$ cat src/rtl/uart_tx_fifo.sv
// UART transmitter with a small input FIFO and an internal baud divider.
// Frame format (data width, parity, stop bits) is fixed at elaboration.
module uart_tx_fifo #(
    parameter int CLK_DIV    = 16,
    parameter int DATA_BITS  = 8,
    parameter int PARITY_EN  = 0,
    parameter int PARITY_ODD = 0,
    parameter int STOP_BITS  = 1,
    parameter int FIFO_DEPTH = 4
) (
    input  logic                 clk,
    input  logic                 reset,
    input  logic                 tx_enable,
    input  logic                 ld_tx_data,
    input  logic [DATA_BITS-1:0] tx_data,
    output logic                 tx_ready,
    output logic                 tx_empty,
    output logic                 tx_busy,
    output logic                 tx_out
);

    localparam int AW = $clog2(FIFO_DEPTH);
    localparam int CW = $clog2(CLK_DIV);
    localparam logic [CW-1:0] BAUD_LAST = CW'(CLK_DIV - 1);
    localparam logic [3:0]    DATA_LAST = 4'(DATA_BITS - 1);
    localparam logic [3:0]    STOP_LAST = 4'(STOP_BITS - 1);
    localparam logic [AW:0]   FIFO_FULL_CNT = (AW + 1)'(FIFO_DEPTH);
    localparam logic          PAR_INIT = (PARITY_ODD != 0);
    localparam logic          HAS_PARITY = (PARITY_EN != 0);

    localparam logic [2:0] S_IDLE   = 3'd0;
    localparam logic [2:0] S_START  = 3'd1;
    localparam logic [2:0] S_DATA   = 3'd2;
    localparam logic [2:0] S_PARITY = 3'd3;
    localparam logic [2:0] S_STOP   = 3'd4;

    logic [DATA_BITS-1:0] mem [FIFO_DEPTH];
    logic [AW-1:0]        wr_ptr_reg;
    logic [AW-1:0]        rd_ptr_reg;
    logic [AW:0]          count_reg;

    logic [2:0]           state_reg;
    logic [CW-1:0]        baud_reg;
    logic [3:0]           bit_reg;
    logic [DATA_BITS-1:0] shift_reg;
    logic                 parity_reg;
    logic                 tx_out_reg;

    logic                 fifo_full;
    logic                 fifo_empty;
    logic                 wr_en;
    logic                 pop;
    logic                 baud_tick;
    logic                 stop_done;
    logic [DATA_BITS-1:0] head;

    assign fifo_full  = (count_reg == FIFO_FULL_CNT);
    assign fifo_empty = (count_reg == '0);
    assign wr_en      = ld_tx_data && !fifo_full;
    assign head       = mem[rd_ptr_reg];
    assign baud_tick  = (baud_reg == BAUD_LAST);
    assign stop_done  = (state_reg == S_STOP) && baud_tick && (bit_reg == STOP_LAST);

    // A new frame may only begin at a frame boundary: from IDLE or at the very end of STOP.
    assign pop = !fifo_empty && tx_enable && ((state_reg == S_IDLE) || stop_done);

    assign tx_ready = !fifo_full;
    assign tx_busy  = (state_reg != S_IDLE);
    assign tx_empty = fifo_empty && (state_reg == S_IDLE);
    assign tx_out   = tx_out_reg;

    always_ff @(posedge clk) begin
        if (wr_en) begin
            mem[wr_ptr_reg] <= tx_data;
        end
    end

    always_ff @(posedge clk) begin
        if (reset) begin
            wr_ptr_reg <= '0;
            rd_ptr_reg <= '0;
            count_reg  <= '0;
        end else begin
            if (wr_en) begin
                wr_ptr_reg <= wr_ptr_reg + AW'(1);
            end
            if (pop) begin
                rd_ptr_reg <= rd_ptr_reg + AW'(1);
            end
            case ({wr_en, pop})
                2'b10:   count_reg <= count_reg + (AW + 1)'(1);
                2'b01:   count_reg <= count_reg - (AW + 1)'(1);
                default: count_reg <= count_reg;
            endcase
        end
    end

    always_ff @(posedge clk) begin
        if (reset) begin
            state_reg  <= S_IDLE;
            baud_reg   <= '0;
            bit_reg    <= '0;
            shift_reg  <= '0;
            parity_reg <= 1'b0;
            tx_out_reg <= 1'b1;
        end else begin
            baud_reg <= baud_tick ? '0 : baud_reg + CW'(1);
            case (state_reg)
                S_IDLE: begin
                    baud_reg   <= '0;
                    bit_reg    <= '0;
                    tx_out_reg <= 1'b1;
                    if (pop) begin
                        state_reg  <= S_START;
                        shift_reg  <= head;
                        parity_reg <= (^head) ^ PAR_INIT;
                        tx_out_reg <= 1'b0;
                    end
                end
                S_START: begin
                    if (baud_tick) begin
                        state_reg  <= S_DATA;
                        bit_reg    <= '0;
                        tx_out_reg <= shift_reg[0];
                    end
                end
                S_DATA: begin
                    if (baud_tick) begin
                        if (bit_reg == DATA_LAST) begin
                            bit_reg <= '0;
                            if (HAS_PARITY) begin
                                state_reg  <= S_PARITY;
                                tx_out_reg <= parity_reg;
                            end else begin
                                state_reg  <= S_STOP;
                                tx_out_reg <= 1'b1;
                            end
                        end else begin
                            // The line is registered, so present the next bit as we shift.
                            bit_reg    <= bit_reg + 4'd1;
                            shift_reg  <= shift_reg >> 1;
                            tx_out_reg <= shift_reg[1];
                        end
                    end
                end
                S_PARITY: begin
                    if (baud_tick) begin
                        state_reg  <= S_STOP;
                        bit_reg    <= '0;
                        tx_out_reg <= 1'b1;
                    end
                end
                S_STOP: begin
                    if (baud_tick) begin
                        if (bit_reg == STOP_LAST) begin
                            bit_reg <= '0;
                            if (pop) begin
                                state_reg  <= S_START;
                                shift_reg  <= head;
                                parity_reg <= (^head) ^ PAR_INIT;
                                tx_out_reg <= 1'b0;
                            end else begin
                                state_reg  <= S_IDLE;
                                tx_out_reg <= 1'b1;
                            end
                        end else begin
                            bit_reg <= bit_reg + 4'd1;
                        end
                    end
                end
                default: begin
                    state_reg  <= S_IDLE;
                    tx_out_reg <= 1'b1;
                end
            endcase
        end
    end

endmodule

$ cat config.mk
export PLATFORM = ihp-sg13g2
export DESIGN_NAME = uart_tx_fifo
export DESIGN_NICKNAME = d
export VERILOG_FILES = /design/src/rtl/uart_tx_fifo.sv
export SDC_FILE = /design/constraint.sdc
export NUM_CORES = 1
export LEC_CHECK = 0
export BUFFER_PORTS_ARGS = -buffer_cell sg13g2_buf_1
export CAP_MARGIN = 20
export CELL_PAD_IN_SITES_DETAIL_PLACEMENT = 0
export CELL_PAD_IN_SITES_GLOBAL_PLACEMENT = 1
export CORE_UTILIZATION = 45
export DETAILED_ROUTE_END_ITERATION = 10
export GPL_TIMING_DRIVEN = 1
export PLACE_DENSITY_LB_ADDON = 0.1
export SETUP_SLACK_MARGIN = 0.15
export SLEW_MARGIN = 20
export SYNTH_ARGS = -nofsm -noshare
export SYNTH_HDL_FRONTEND = slang
export SYNTH_SLANG_ARGS = --single-unit
$ cat constraint.sdc
create_clock -name clk -period 1.4 [get_ports clk]
set_input_delay 0.28 -clock clk [delete_from_list [all_inputs] [get_ports clk]]
set_output_delay 0.28 -clock clk [all_outputs]
set_load 0.005 [all_outputs]
# After elaboration in Yosys (flattened, before gate mapping)
# Memories as Yosys holds them, arrays and structs flattened. A register that Yosys moved wholly into a read port is not among the register bits.
# Cells that the tools add are included.
[word_totals]
ff_bits = 27
ramBits = 32
out_inout_bits = 4
memories = 1
[op_classes]
add_sub_neg = 6
eq_ne = 18
muxes = 34
n_reduce_logical = 22
[mem_list]
columns = ["memory", "depth", "word_bits", "rd", "rd_ports_with_merged_regs", "wr", "line", "source"]
rows = [
  ["mem", 4, 8, 1, 1, 1, "37", "logic [DATA_BITS-1:0] mem [FIFO_DEPTH];"],
]
[op_table]
columns = ["operator", "count"]
rows = [
  ["2-to-1 mux 8 bit", 5],
  ["case mux 8 bit (3 select lines)", 1],
  ["2-to-1 mux 3 bit", 7],
  ["2-to-1 mux 4 bit", 5],
  ["case mux 4 bit (4 select lines)", 1],
  ["case mux 3 bit (5 select lines)", 1],
  ["inequality test 2 bit (second input constant)", 7],
  ["2-to-1 mux 1 bit", 10],
  ["AND reduction 5 bit", 2],
  ["adder 4 x 1 -> 4 bit (second input constant)", 2],
  ["AND reduction 7 bit", 1],
  ["equality test 3 x 2 -> 1 bit (second input constant)", 2],
  ["equality test 3 bit (second input constant)", 2],
  ["logical AND 1 bit", 6],
  ["logical NOT 3 bit", 2],
  ["case mux 3 bit (2 select lines)", 1],
  ["nonzero test 3 bit", 2],
  ["case mux 1 bit (5 select lines)", 1],
  ["adder 2 x 1 -> 2 bit (second input constant)", 2],
  ["equality test 4 x 3 -> 1 bit (second input constant)", 1],
  ["equality test 4 bit (second input constant)", 1],
  ["logical NOT 4 bit", 1],
  ["2-to-1 mux 2 bit", 2],
  ["inequality test 2 x 1 -> 1 bit (second input constant)", 2],
  ["other kinds (12)", 13],
]

# Longest topological paths before layout
# Gate-level depths: netlist (run 1).
[logic_depth]
ltp_word = 9
mapped_depth = 7
depth_no_buf = 5

# Worst setup path after synthesis (run 1)
# No wires, ideal clock.
[synth_timing]
path_type = "register -> register"
from = "register bit_reg[0]"
to = "register shift_reg[0]"
setup_ns = 0.126
arrival_time_ns = 1.145
path_slack_ns = 0.129
stages_incl_launch_ff = 8
path_buffers = 2
period_less_slack_ns = 1.271
path_cell_list = "dfrbpq_1 > or4_1 > a221oi_1 > buf_2 > a22oi_1 > buf_4 > or3_1 > a21oi_1"
[synth_via]
elab_chain_cells = 8
elab_cells_between_ends = 12
classes_between = "eq/ne (3); mux (4); reduce/logical (5)"
[synth_lines]
columns = ["element", "line", "source"]
rows = [
  ["start, declared", "44", "logic [3:0] bit_reg;"],
  ["start signal, assigned", "140", "bit_reg <= bit_reg + 4'd1;"],
  ["start signal, assigned", "167", "bit_reg <= bit_reg + 4'd1;"],
  ["logical NOT 4 bit", "62, 155", ""],
  ["logical AND 1 bit", "62", "assign stop_done = (state_reg == S_STOP) && baud_tick && (bit_reg == STOP_LAST);"],
  ["logical OR 1 bit", "65", "assign pop = !fifo_empty && tx_enable && ((state_reg == S_IDLE) || stop_done);"],
  ["logical AND 1 bit", "65", ""],
  ["2-to-1 mux 8 bit (3 in series)", "n/a", ""],
  ["case mux 8 bit (3 select lines)", "n/a", ""],
  ["end signal, assigned", "141", "shift_reg <= shift_reg >> 1;"],
  ["end, declared", "45", "logic [DATA_BITS-1:0] shift_reg;"],
]
# Parallel ways exist; a longest one is shown, timed or not. The select of a mux whose other input is x is not followed.
# A chain may end at the register's enable or synchronous reset.

# Final worst setup path (run 1)
[layout_timing]
from = "register bit_reg[0]"
to = "register count_reg[2]"
[layout_via]
elab_chain_cells = 6
elab_cells_between_ends = 8
classes_between = "eq/ne (2); mux (1); reduce/logical (5)"
[layout_lines]
columns = ["element", "line", "source"]
rows = [
  ["logical NOT 4 bit (*)", "62", ""],
  ["logical AND 1 bit (*)", "62", ""],
  ["logical OR 1 bit (*)", "65", ""],
  ["logical AND 1 bit (*)", "65", ""],
  ["equality test 2 x 1 -> 1 bit or equality test 2 bit (tied branches)", "90", "case ({wr_en, pop})"],
  ["case mux 3 bit (2 select lines) or nonzero test 2 bit (tied branches)", "n/a", ""],
  ["end signal, assigned", "91", "2'b10: count_reg <= count_reg + (AW + 1)'(1);"],
  ["end signal, assigned", "92", "2'b01: count_reg <= count_reg - (AW + 1)'(1);"],
  ["end signal, assigned", "93", "default: count_reg <= count_reg;"],
  ["end, declared", "40", "logic [AW:0] count_reg;"],
]
# Mark *: on every way between the ends. The rest lies on a longest branch, timed or not.

==> flow_metrics.env, run 1 <==
export IMPL_holdCritPathClass="input port to register"
export IMPL_p_per_area_nw_per_um2=911
export IMPL_ys_seq_elements=61
export IMPL_detail_route_first_pass_iterations=4
export IMPL_grt_antenna_before_repair=0
export IMPL_grt_start_max_net_pins=17
export IMPL_ctsHtreeMaxLevel=4
export IMPL_place_ws_ps=-13.9
export IMPL_internal_power_consumption_w=0.00499
export IMPL_start_kind="register"
export IMPL_finalNonFillerCells=426
export IMPL_fin_crit_ps=1300
export IMPL_portBuffers=15
export IMPL_failed_checks="fanout limit"
export IMPL_switching_share_pct=21.4
export IMPL_final_hold_violation_count=0
export IMPL_most_frequent_standard_cell_in_the_layout_excluding_fill_and_tap_cells="sg13g2_buf_1"
export IMPL_synth_yosys_seq_area_share_pct=53.3
export IMPL_static_leakage_power_nw=357
export IMPL_status="finished with violations"
export IMPL_cap_violations=0
export IMPL_fanout_violations=1
export IMPL_synthCells=282
export IMPL_n_tap_cell=0
export IMPL_cts_buffers_inserted=17
export IMPL_mostFrequentLayoutCells="sg13g2_buf_1, sg13g2_tiehi, sg13g2_dfrbpq_1, sg13g2_mux2_1, sg13g2_a21oi_1"
export IMPL_grtUsageTotal_pct=6.19
export IMPL_wl_metal4_um=216
export IMPL_cts_reportedPaths_clkPinSlew_ps=30
export IMPL_ys_warnings_count=1
export IMPL_count_of_boundary_i_o_pins=16
export IMPL_grt_overflow=0
export IMPL_power_ir_vdd_worst_mv=12.6
export IMPL_net_switching_power_w=0.00136
export IMPL_clock_skew_ps=4.32
export IMPL_worst_path_required_ps=1610
export IMPL_wire_length_of_the_first_global_routing_pass_um=14800
export IMPL_detailedRoute_firstIterationViolations=133
export IMPL_fp_dieArea_um2=21500
export IMPL_grt_pass1_vias=2454
export IMPL_synth_cell_area_um2=5600
export IMPL_final_setup_viol_count=0
export IMPL_combinationalPowerShare_pct=22.2
export IMPL_fmax_mhz=770
export IMPL_synth_cell_types=32
export IMPL_critPathKind="register to register"
export IMPL_critical_path_capture_point_type="register"
export IMPL_via_to_cell_ratio=5.57
export IMPL_antenna_diode_count=0
export IMPL_die_width_um=147
export IMPL_timing_worst_slew_pin_value_ps=315
export IMPL_worstPathArrival_ps=1500
export IMPL_worstPathMaxFanout=5
export IMPL_area_growth_synth_to_final_pct=24.5
export IMPL_drv_slew=0
export IMPL_placed_cells=371
export IMPL_dr_total_vias=2373
export IMPL_place_congestion=0.452
export IMPL_syn_area_per_cell_um2=19.9
export IMPL_max_slew_margin_rel_pct=87.4
export IMPL_clockBufferDepth=2
export IMPL_largest_register_ff_count=32
export IMPL_initial_utilization_pct=46.1
export IMPL_routedWlPerCell_um=21.7
export IMPL_p_clk_share_pct=23.5
export IMPL_final_net_count=425
export IMPL_design_core_area_um2=12200
export IMPL_post_route_cells_drive_above_1_share_pct=11.0
export IMPL_clk_insertion_delay_late_ps=330
export IMPL_route_detailed_drc=0
export IMPL_clk_root_buffer_cell="sg13g2_buf_4"
export IMPL_grt_setup_unrepaired="true"
export IMPL_part_of_the_cycle_the_worst_path_needs_pct=92.7
export IMPL_final_antenna_net_count=0
export IMPL_routed_wl_metal3_um=3960
export IMPL_final_critical_path_setup_slack_ps=102
export IMPL_share_seq_of_total_power_pct=54.2
export IMPL_tritoncts="built"
export IMPL_die_height_um=147
export IMPL_post_dp_hpwl_um=6270
export IMPL_detail_route_wirelength_um=9220
export IMPL_floorplan_rows=29
export IMPL_metal2Wirelength_um=5040
export IMPL_clkSinkCount=61
==> power groups by stage <==
stage / Clock, W / Sequential [W] / Combinational [W]
floorplan: 0 / 0.00335 / 0.00107
global placement: 0 / 0.00346 / 0.00129
detailed placement: 0 / 0.00347 / 0.00129
CTS: 0.00153 / 0.00345 / 0.00135
global route: 0.00162 / 0.00350 / 0.00157
finish: 0.00150 / 0.00344 / 0.00141
==> logic make-up after synthesis <==
group	after synthesis	share of synthesized area, %
and+or+nand+nor	86	14.2
xor gates and xnor gates	8	2.07
other	1	0.130
muxes	46	17.7
DFF	61	53.3
buffers and inverters	30	3.72
AOI/OAI and AO/OA	50	8.77
==> Yosys cell counts <==
cell type / number / area [um2]
sg13g2_o21ai_1: 15 / 136
sg13g2_a21oi_2: 1 / 14.5
sg13g2_dfrbpq_1: 61 / 2990
sg13g2_nor3_2: 1 / 16.3
sg13g2_xnor2_1: 4 / 58.1
sg13g2_a22oi_1: 3 / 32.5
sg13g2_and3_1: 3 / 38.1
sg13g2_or2_1: 4 / 36.3
sg13g2_or3_1: 9 / 114
sg13g2_nor2_1: 18 / 131
sg13g2_nand2b_1: 3 / 27.2
sg13g2_buf_4: 1 / 14.5
sg13g2_buf_1: 12 / 87.1
sg13g2_nand4_1: 4 / 43.5
sg13g2_nand3_1: 8 / 72.6
sg13g2_mux4_1: 8 / 305
sg13g2_nand3b_1: 1 / 12.7
sg13g2_nor3_1: 7 / 63.5
sg13g2_inv_1: 13 / 70.8
sg13g2_tiehi: 1 / 7.26
sg13g2_nor4_1: 1 / 10.9
sg13g2_nand2_1: 17 / 123
sg13g2_and4_1: 1 / 14.5
sg13g2_buf_2: 4 / 36.3
sg13g2_xor2_1: 4 / 58.1
sg13g2_a21o_1: 3 / 38.1
sg13g2_nor2b_1: 3 / 27.2
sg13g2_a221oi_1: 3 / 43.5
sg13g2_mux2_1: 38 / 689
sg13g2_or4_1: 2 / 29.0
sg13g2_and2_1: 4 / 36.3
sg13g2_a21oi_1: 25 / 227
==> metal layers <==
metal | up-vias | part of all wire [%] | global-route usage [%]
Metal3 | 38 | 43 | 9.73
Metal4 | 0 | 2.3 | 0.108
Metal5 | - | 0 | 0
Metal2 | 1066 | 55 | 15.6
Metal1 | 1269 | - | -
==> cell type report <==
| class | instances | area [um2] |
|---|---|---|
| inverters | 13 | 70.8 |
| repair buffers | 69 | 539 |
| flip-flops and latches | 61 | 3000 |
| clock inverters | 3 | 16.3 |
| tie cells | 61 | 443 |
| fillers | 672 | 5180 |
| multi-input cells | 190 | 2430 |
| clock buffers | 29 | 479 |
==> critical path, cell delays in order, from the launching register on <==
cell	delay, ps
sg13g2_dfrbpq_2	190
sg13g2_or4_1	230
sg13g2_a221oi_1	150
sg13g2_buf_2	130
sg13g2_buf_1	140
sg13g2_nand4_1	140
sg13g2_a21o_1	140
sg13g2_a21oi_1	70
==> what timing repair did <==
| item | CTS | global route |
|---|---|---|
| hold buffers | 0 | 0 |
| cloned | 0 | 0 |
| gates resized for setup | 7 | 14 |
| setup buffers | 10 | 13 |
| pin swaps | 9 | 12 |
| setup endpoints to repair | 25 | 37 |
==> final timing paths <==
check               startpoint      endpoint  slack [ps]  cells past startpoint
hold reg to reg   shift_reg[3]  shift_reg[3]         300                      2
setup reg to reg    bit_reg[0]  count_reg[2]         100                      7
setup / recovery    bit_reg[0]  count_reg[2]         100                      7
hold / removal      tx_data[5]     mem[3][5]         180                      2
==> per-stage QoR <==
step	instance area (um2)	utilization, %	hold WS, ps	TNS (ps)	power [W]
3_3_place_gp	6250	51.4	291	0	0.00475
4_1_cts	6840	56.2	162	0	0.00632
2_1_floorplan	6040	-	276	0	0.00442
6_report	6970	57.4	178	0	0.00635
3_5_place_dp	6250	51.4	295	-34.9	0.00476
5_1_grt	6970	57.4	146	0	0.00669
Note: power is estimated with default switching activity, not from simulation.
==> run 2: changes to the inputs <==
--- a/config.mk
+++ b/config.mk
@@ -13,7 +13,7 @@
 export DETAILED_ROUTE_END_ITERATION = 10
 export GPL_TIMING_DRIVEN = 1
 export PLACE_DENSITY_LB_ADDON = 0.1
-export SETUP_SLACK_MARGIN = 0.15
+export SETUP_SLACK_MARGIN = 0.4
 export SLEW_MARGIN = 20
 export SYNTH_ARGS = -nofsm -noshare
 export SYNTH_HDL_FRONTEND = slang
==> constraint.sdc (replaced) <==
create_clock -name clk -period 1.65 [get_ports clk]
set_input_delay 0.33 -clock clk [delete_from_list [all_inputs] [get_ports clk]]
set_output_delay 0.33 -clock clk [all_outputs]
set_load 0.005 [all_outputs]
==> run 2 against run 1 <==
Effect of this change:
- the flow still finishes with violations (fanout limit)
- worst hold slack better by 35 ps
- non-clock buffer count rose by 6
- worst setup slack improved by 210 ps
- combinational power decreased by 8%
- critical path type unchanged
- largest power group unchanged
- highest routed layer unchanged
==> flow_metrics.env, run 2 (synthesis results as in run 1) <==
export IMPL_cts_buffers_inserted=17
export IMPL_final_hold_violation_count=0
export IMPL_post_dp_hpwl_um=6270
export IMPL_postLayoutCellArea_um2=7110
export IMPL_fanout_violations=1
export IMPL_critical_path_depth=8
export IMPL_final_antenna_net_count=0
export IMPL_layout_core_utilization_pct=58.5
export IMPL_largest_register_ff_count=32
export IMPL_via_to_cell_ratio=5.52
export IMPL_initial_utilization_pct=46.1
export IMPL_die_width_um=147
export IMPL_clk_root_buffer_cell="sg13g2_buf_4"
export IMPL_most_frequent_standard_cell_in_the_layout_excluding_fill_and_tap_cells="sg13g2_buf_1"
export IMPL_fmax_mhz=746
export IMPL_grt_overflow=0
export IMPL_cts_reportedPaths_clkPinSlew_ps=30
export IMPL_critPathKind="register to register"
export IMPL_worstPathArrival_ps=1560
export IMPL_antenna_diode_count=0
export IMPL_power_ir_vdd_worst_mv=6.34
export IMPL_drv_slew=0
export IMPL_grt_setup_unrepaired="true"
export IMPL_fin_tns_setup_ps=0
export IMPL_final_critical_path_setup_slack_ps=310
export IMPL_cpMostUsedCell="sg13g2_mux2_1"
export IMPL_final_setup_viol_count=0
export IMPL_grt_antenna_before_repair=0
export IMPL_place_ws_ps=139
export IMPL_n_fill_cell=654
export IMPL_ctsHoldBuffers=0
export IMPL_max_slew_margin_rel_pct=86.6
export IMPL_post_dp_cell_area_um2=6170
export IMPL_place_congestion=0.452
export IMPL_n_tap_cell=0
export IMPL_failed_checks="fanout limit"
export IMPL_holdCritPathClass="input port to register"
export IMPL_dr_total_vias=2379
export IMPL_grtUsageTotal_pct=6.37
export IMPL_r2r_start="bit_reg[1]"
export IMPL_path_delay_family="multiplexers"
export IMPL_critical_path_capture_point_type="register"
export IMPL_status="finished with violations"
export IMPL_fp_dieArea_um2=21500
export IMPL_total_power_w=0.00550
export IMPL_count_of_boundary_i_o_pins=16
export IMPL_area_growth_synth_to_final_pct=27.0
export IMPL_routedWlPerCell_um=21.7
export IMPL_detailedRoute_firstIterationViolations=112
export IMPL_mostFrequentLayoutCells="sg13g2_buf_1, sg13g2_tiehi, sg13g2_dfrbpq_1, sg13g2_mux2_1, sg13g2_a21oi_1"
export IMPL_worstPathMaxFanout=6
export IMPL_die_height_um=147
export IMPL_clockBufferDepth=2
export IMPL_crit_path_cell_trace="or4_1 -> a221oi_1 -> buf_1 -> buf_2 -> buf_8 -> nand2_2 -> mux2_1 -> mux2_1"
export IMPL_part_of_the_cycle_the_worst_path_needs_pct=81.2
export IMPL_cp_slowest_stage_delay_ps=230
export IMPL_clock_skew_ps=5.24
export IMPL_design_core_area_um2=12200
export IMPL_reg2regPathDepth=8
export IMPL_clk_insertion_delay_late_ps=330
export IMPL_final_net_count=431
export IMPL_static_leakage_power_nw=354
export IMPL_grt_pass1_vias=2486
export IMPL_setup_worst_path_start="bit_reg[1]"
export IMPL_start_kind="register"
export IMPL_cap_violations=0
export IMPL_slowest_stage="sg13g2_or4_1"
export IMPL_grt_start_max_net_pins=17
export IMPL_worst_path_required_ps=1870
export IMPL_p_per_area_nw_per_um2=773
export IMPL_detail_route_first_pass_iterations=4
export IMPL_timing_worst_slew_pin_value_ps=335
export IMPL_path_buf_inv=3
export IMPL_route_detailed_drc=0
export IMPL_detail_route_wirelength_um=9370
export IMPL_portBuffers=15
export IMPL_post_route_cells_drive_above_1_share_pct=13.9
export IMPL_floorplan_rows=29
export IMPL_ctsHtreeMaxLevel=4
export IMPL_clkSinkCount=61
export IMPL_hp_start="reset"
export IMPL_wire_length_of_the_first_global_routing_pass_um=15200
export IMPL_tritoncts="built"
export IMPL_fin_crit_ps=1340
export IMPL_worst_hold_path_stage_count=2
==> run 2: through the flow <==
| stage | instances | hold WS [ps] |
|---|---|---|
| floorplan | 342 | 276 |
| global placement | 360 | 294 |
| detailed placement | 360 | 302 |
| CTS | 410 | 198 |
| global route | 431 | 195 |
| finish | 431 | 212 |
==> run 2: routing by layer <==
metal	part of all wire [%]	up-vias	global-route usage (%)	wire (um)
Metal5	0	-	0	0
Metal4	1.8	0	0	171
Metal3	43	28	9.78	3990
Metal2	56	1065	16.5	5210
Metal1	-	1286	-	-
==> run 2: where the power goes <==
group,total [W],switching [W],internal [W]
Sequential,0.00293,0.000220,0.00271
Clock,0.00127,0.000459,0.000810
Combinational,0.00130,0.000515,0.000787
Total,0.00550,0.00119,0.00431
==> run 2: area by class of cell <==
class / count / area, um2 / area share (%)
sequential: 61 / 3010 / 42.3
multi-input combinational: 190 / 2430 / 34.2
timing repair buffer: 75 / 671 / 9.44
clock buffer: 28 / 472 / 6.63
tie: 61 / 443 / 6.22
inverter: 13 / 70.8 / 0.995
clock inverter: 3 / 16.3 / 0.230
==> run 2: path summary, 6_finish.rpt <==
check	to	slack (ps)
worst min-delay path	state_reg[1]	210
worst max-delay path	count_reg[1]	310
worst min register to register	shift_reg[7]	310
worst max register to register	count_reg[1]	310
==> run 2: repair_timing <==
action | 4_1_cts | 5_1_grt
pin swaps | 14 | 12
setup buffers | 19 | 21
resized for setup | 21 | 15
endpoints found under the setup margin | 46 | 29
==> run 2: worst reg2reg max path: cells and delay by family, from the launching register on <==
kind	cells	stage delay (ps)
buffers and inverters	3	260
and+or+nand+nor	2	290
muxes	2	300
AOI/OAI and AO/OA	1	170
DFF	1	190
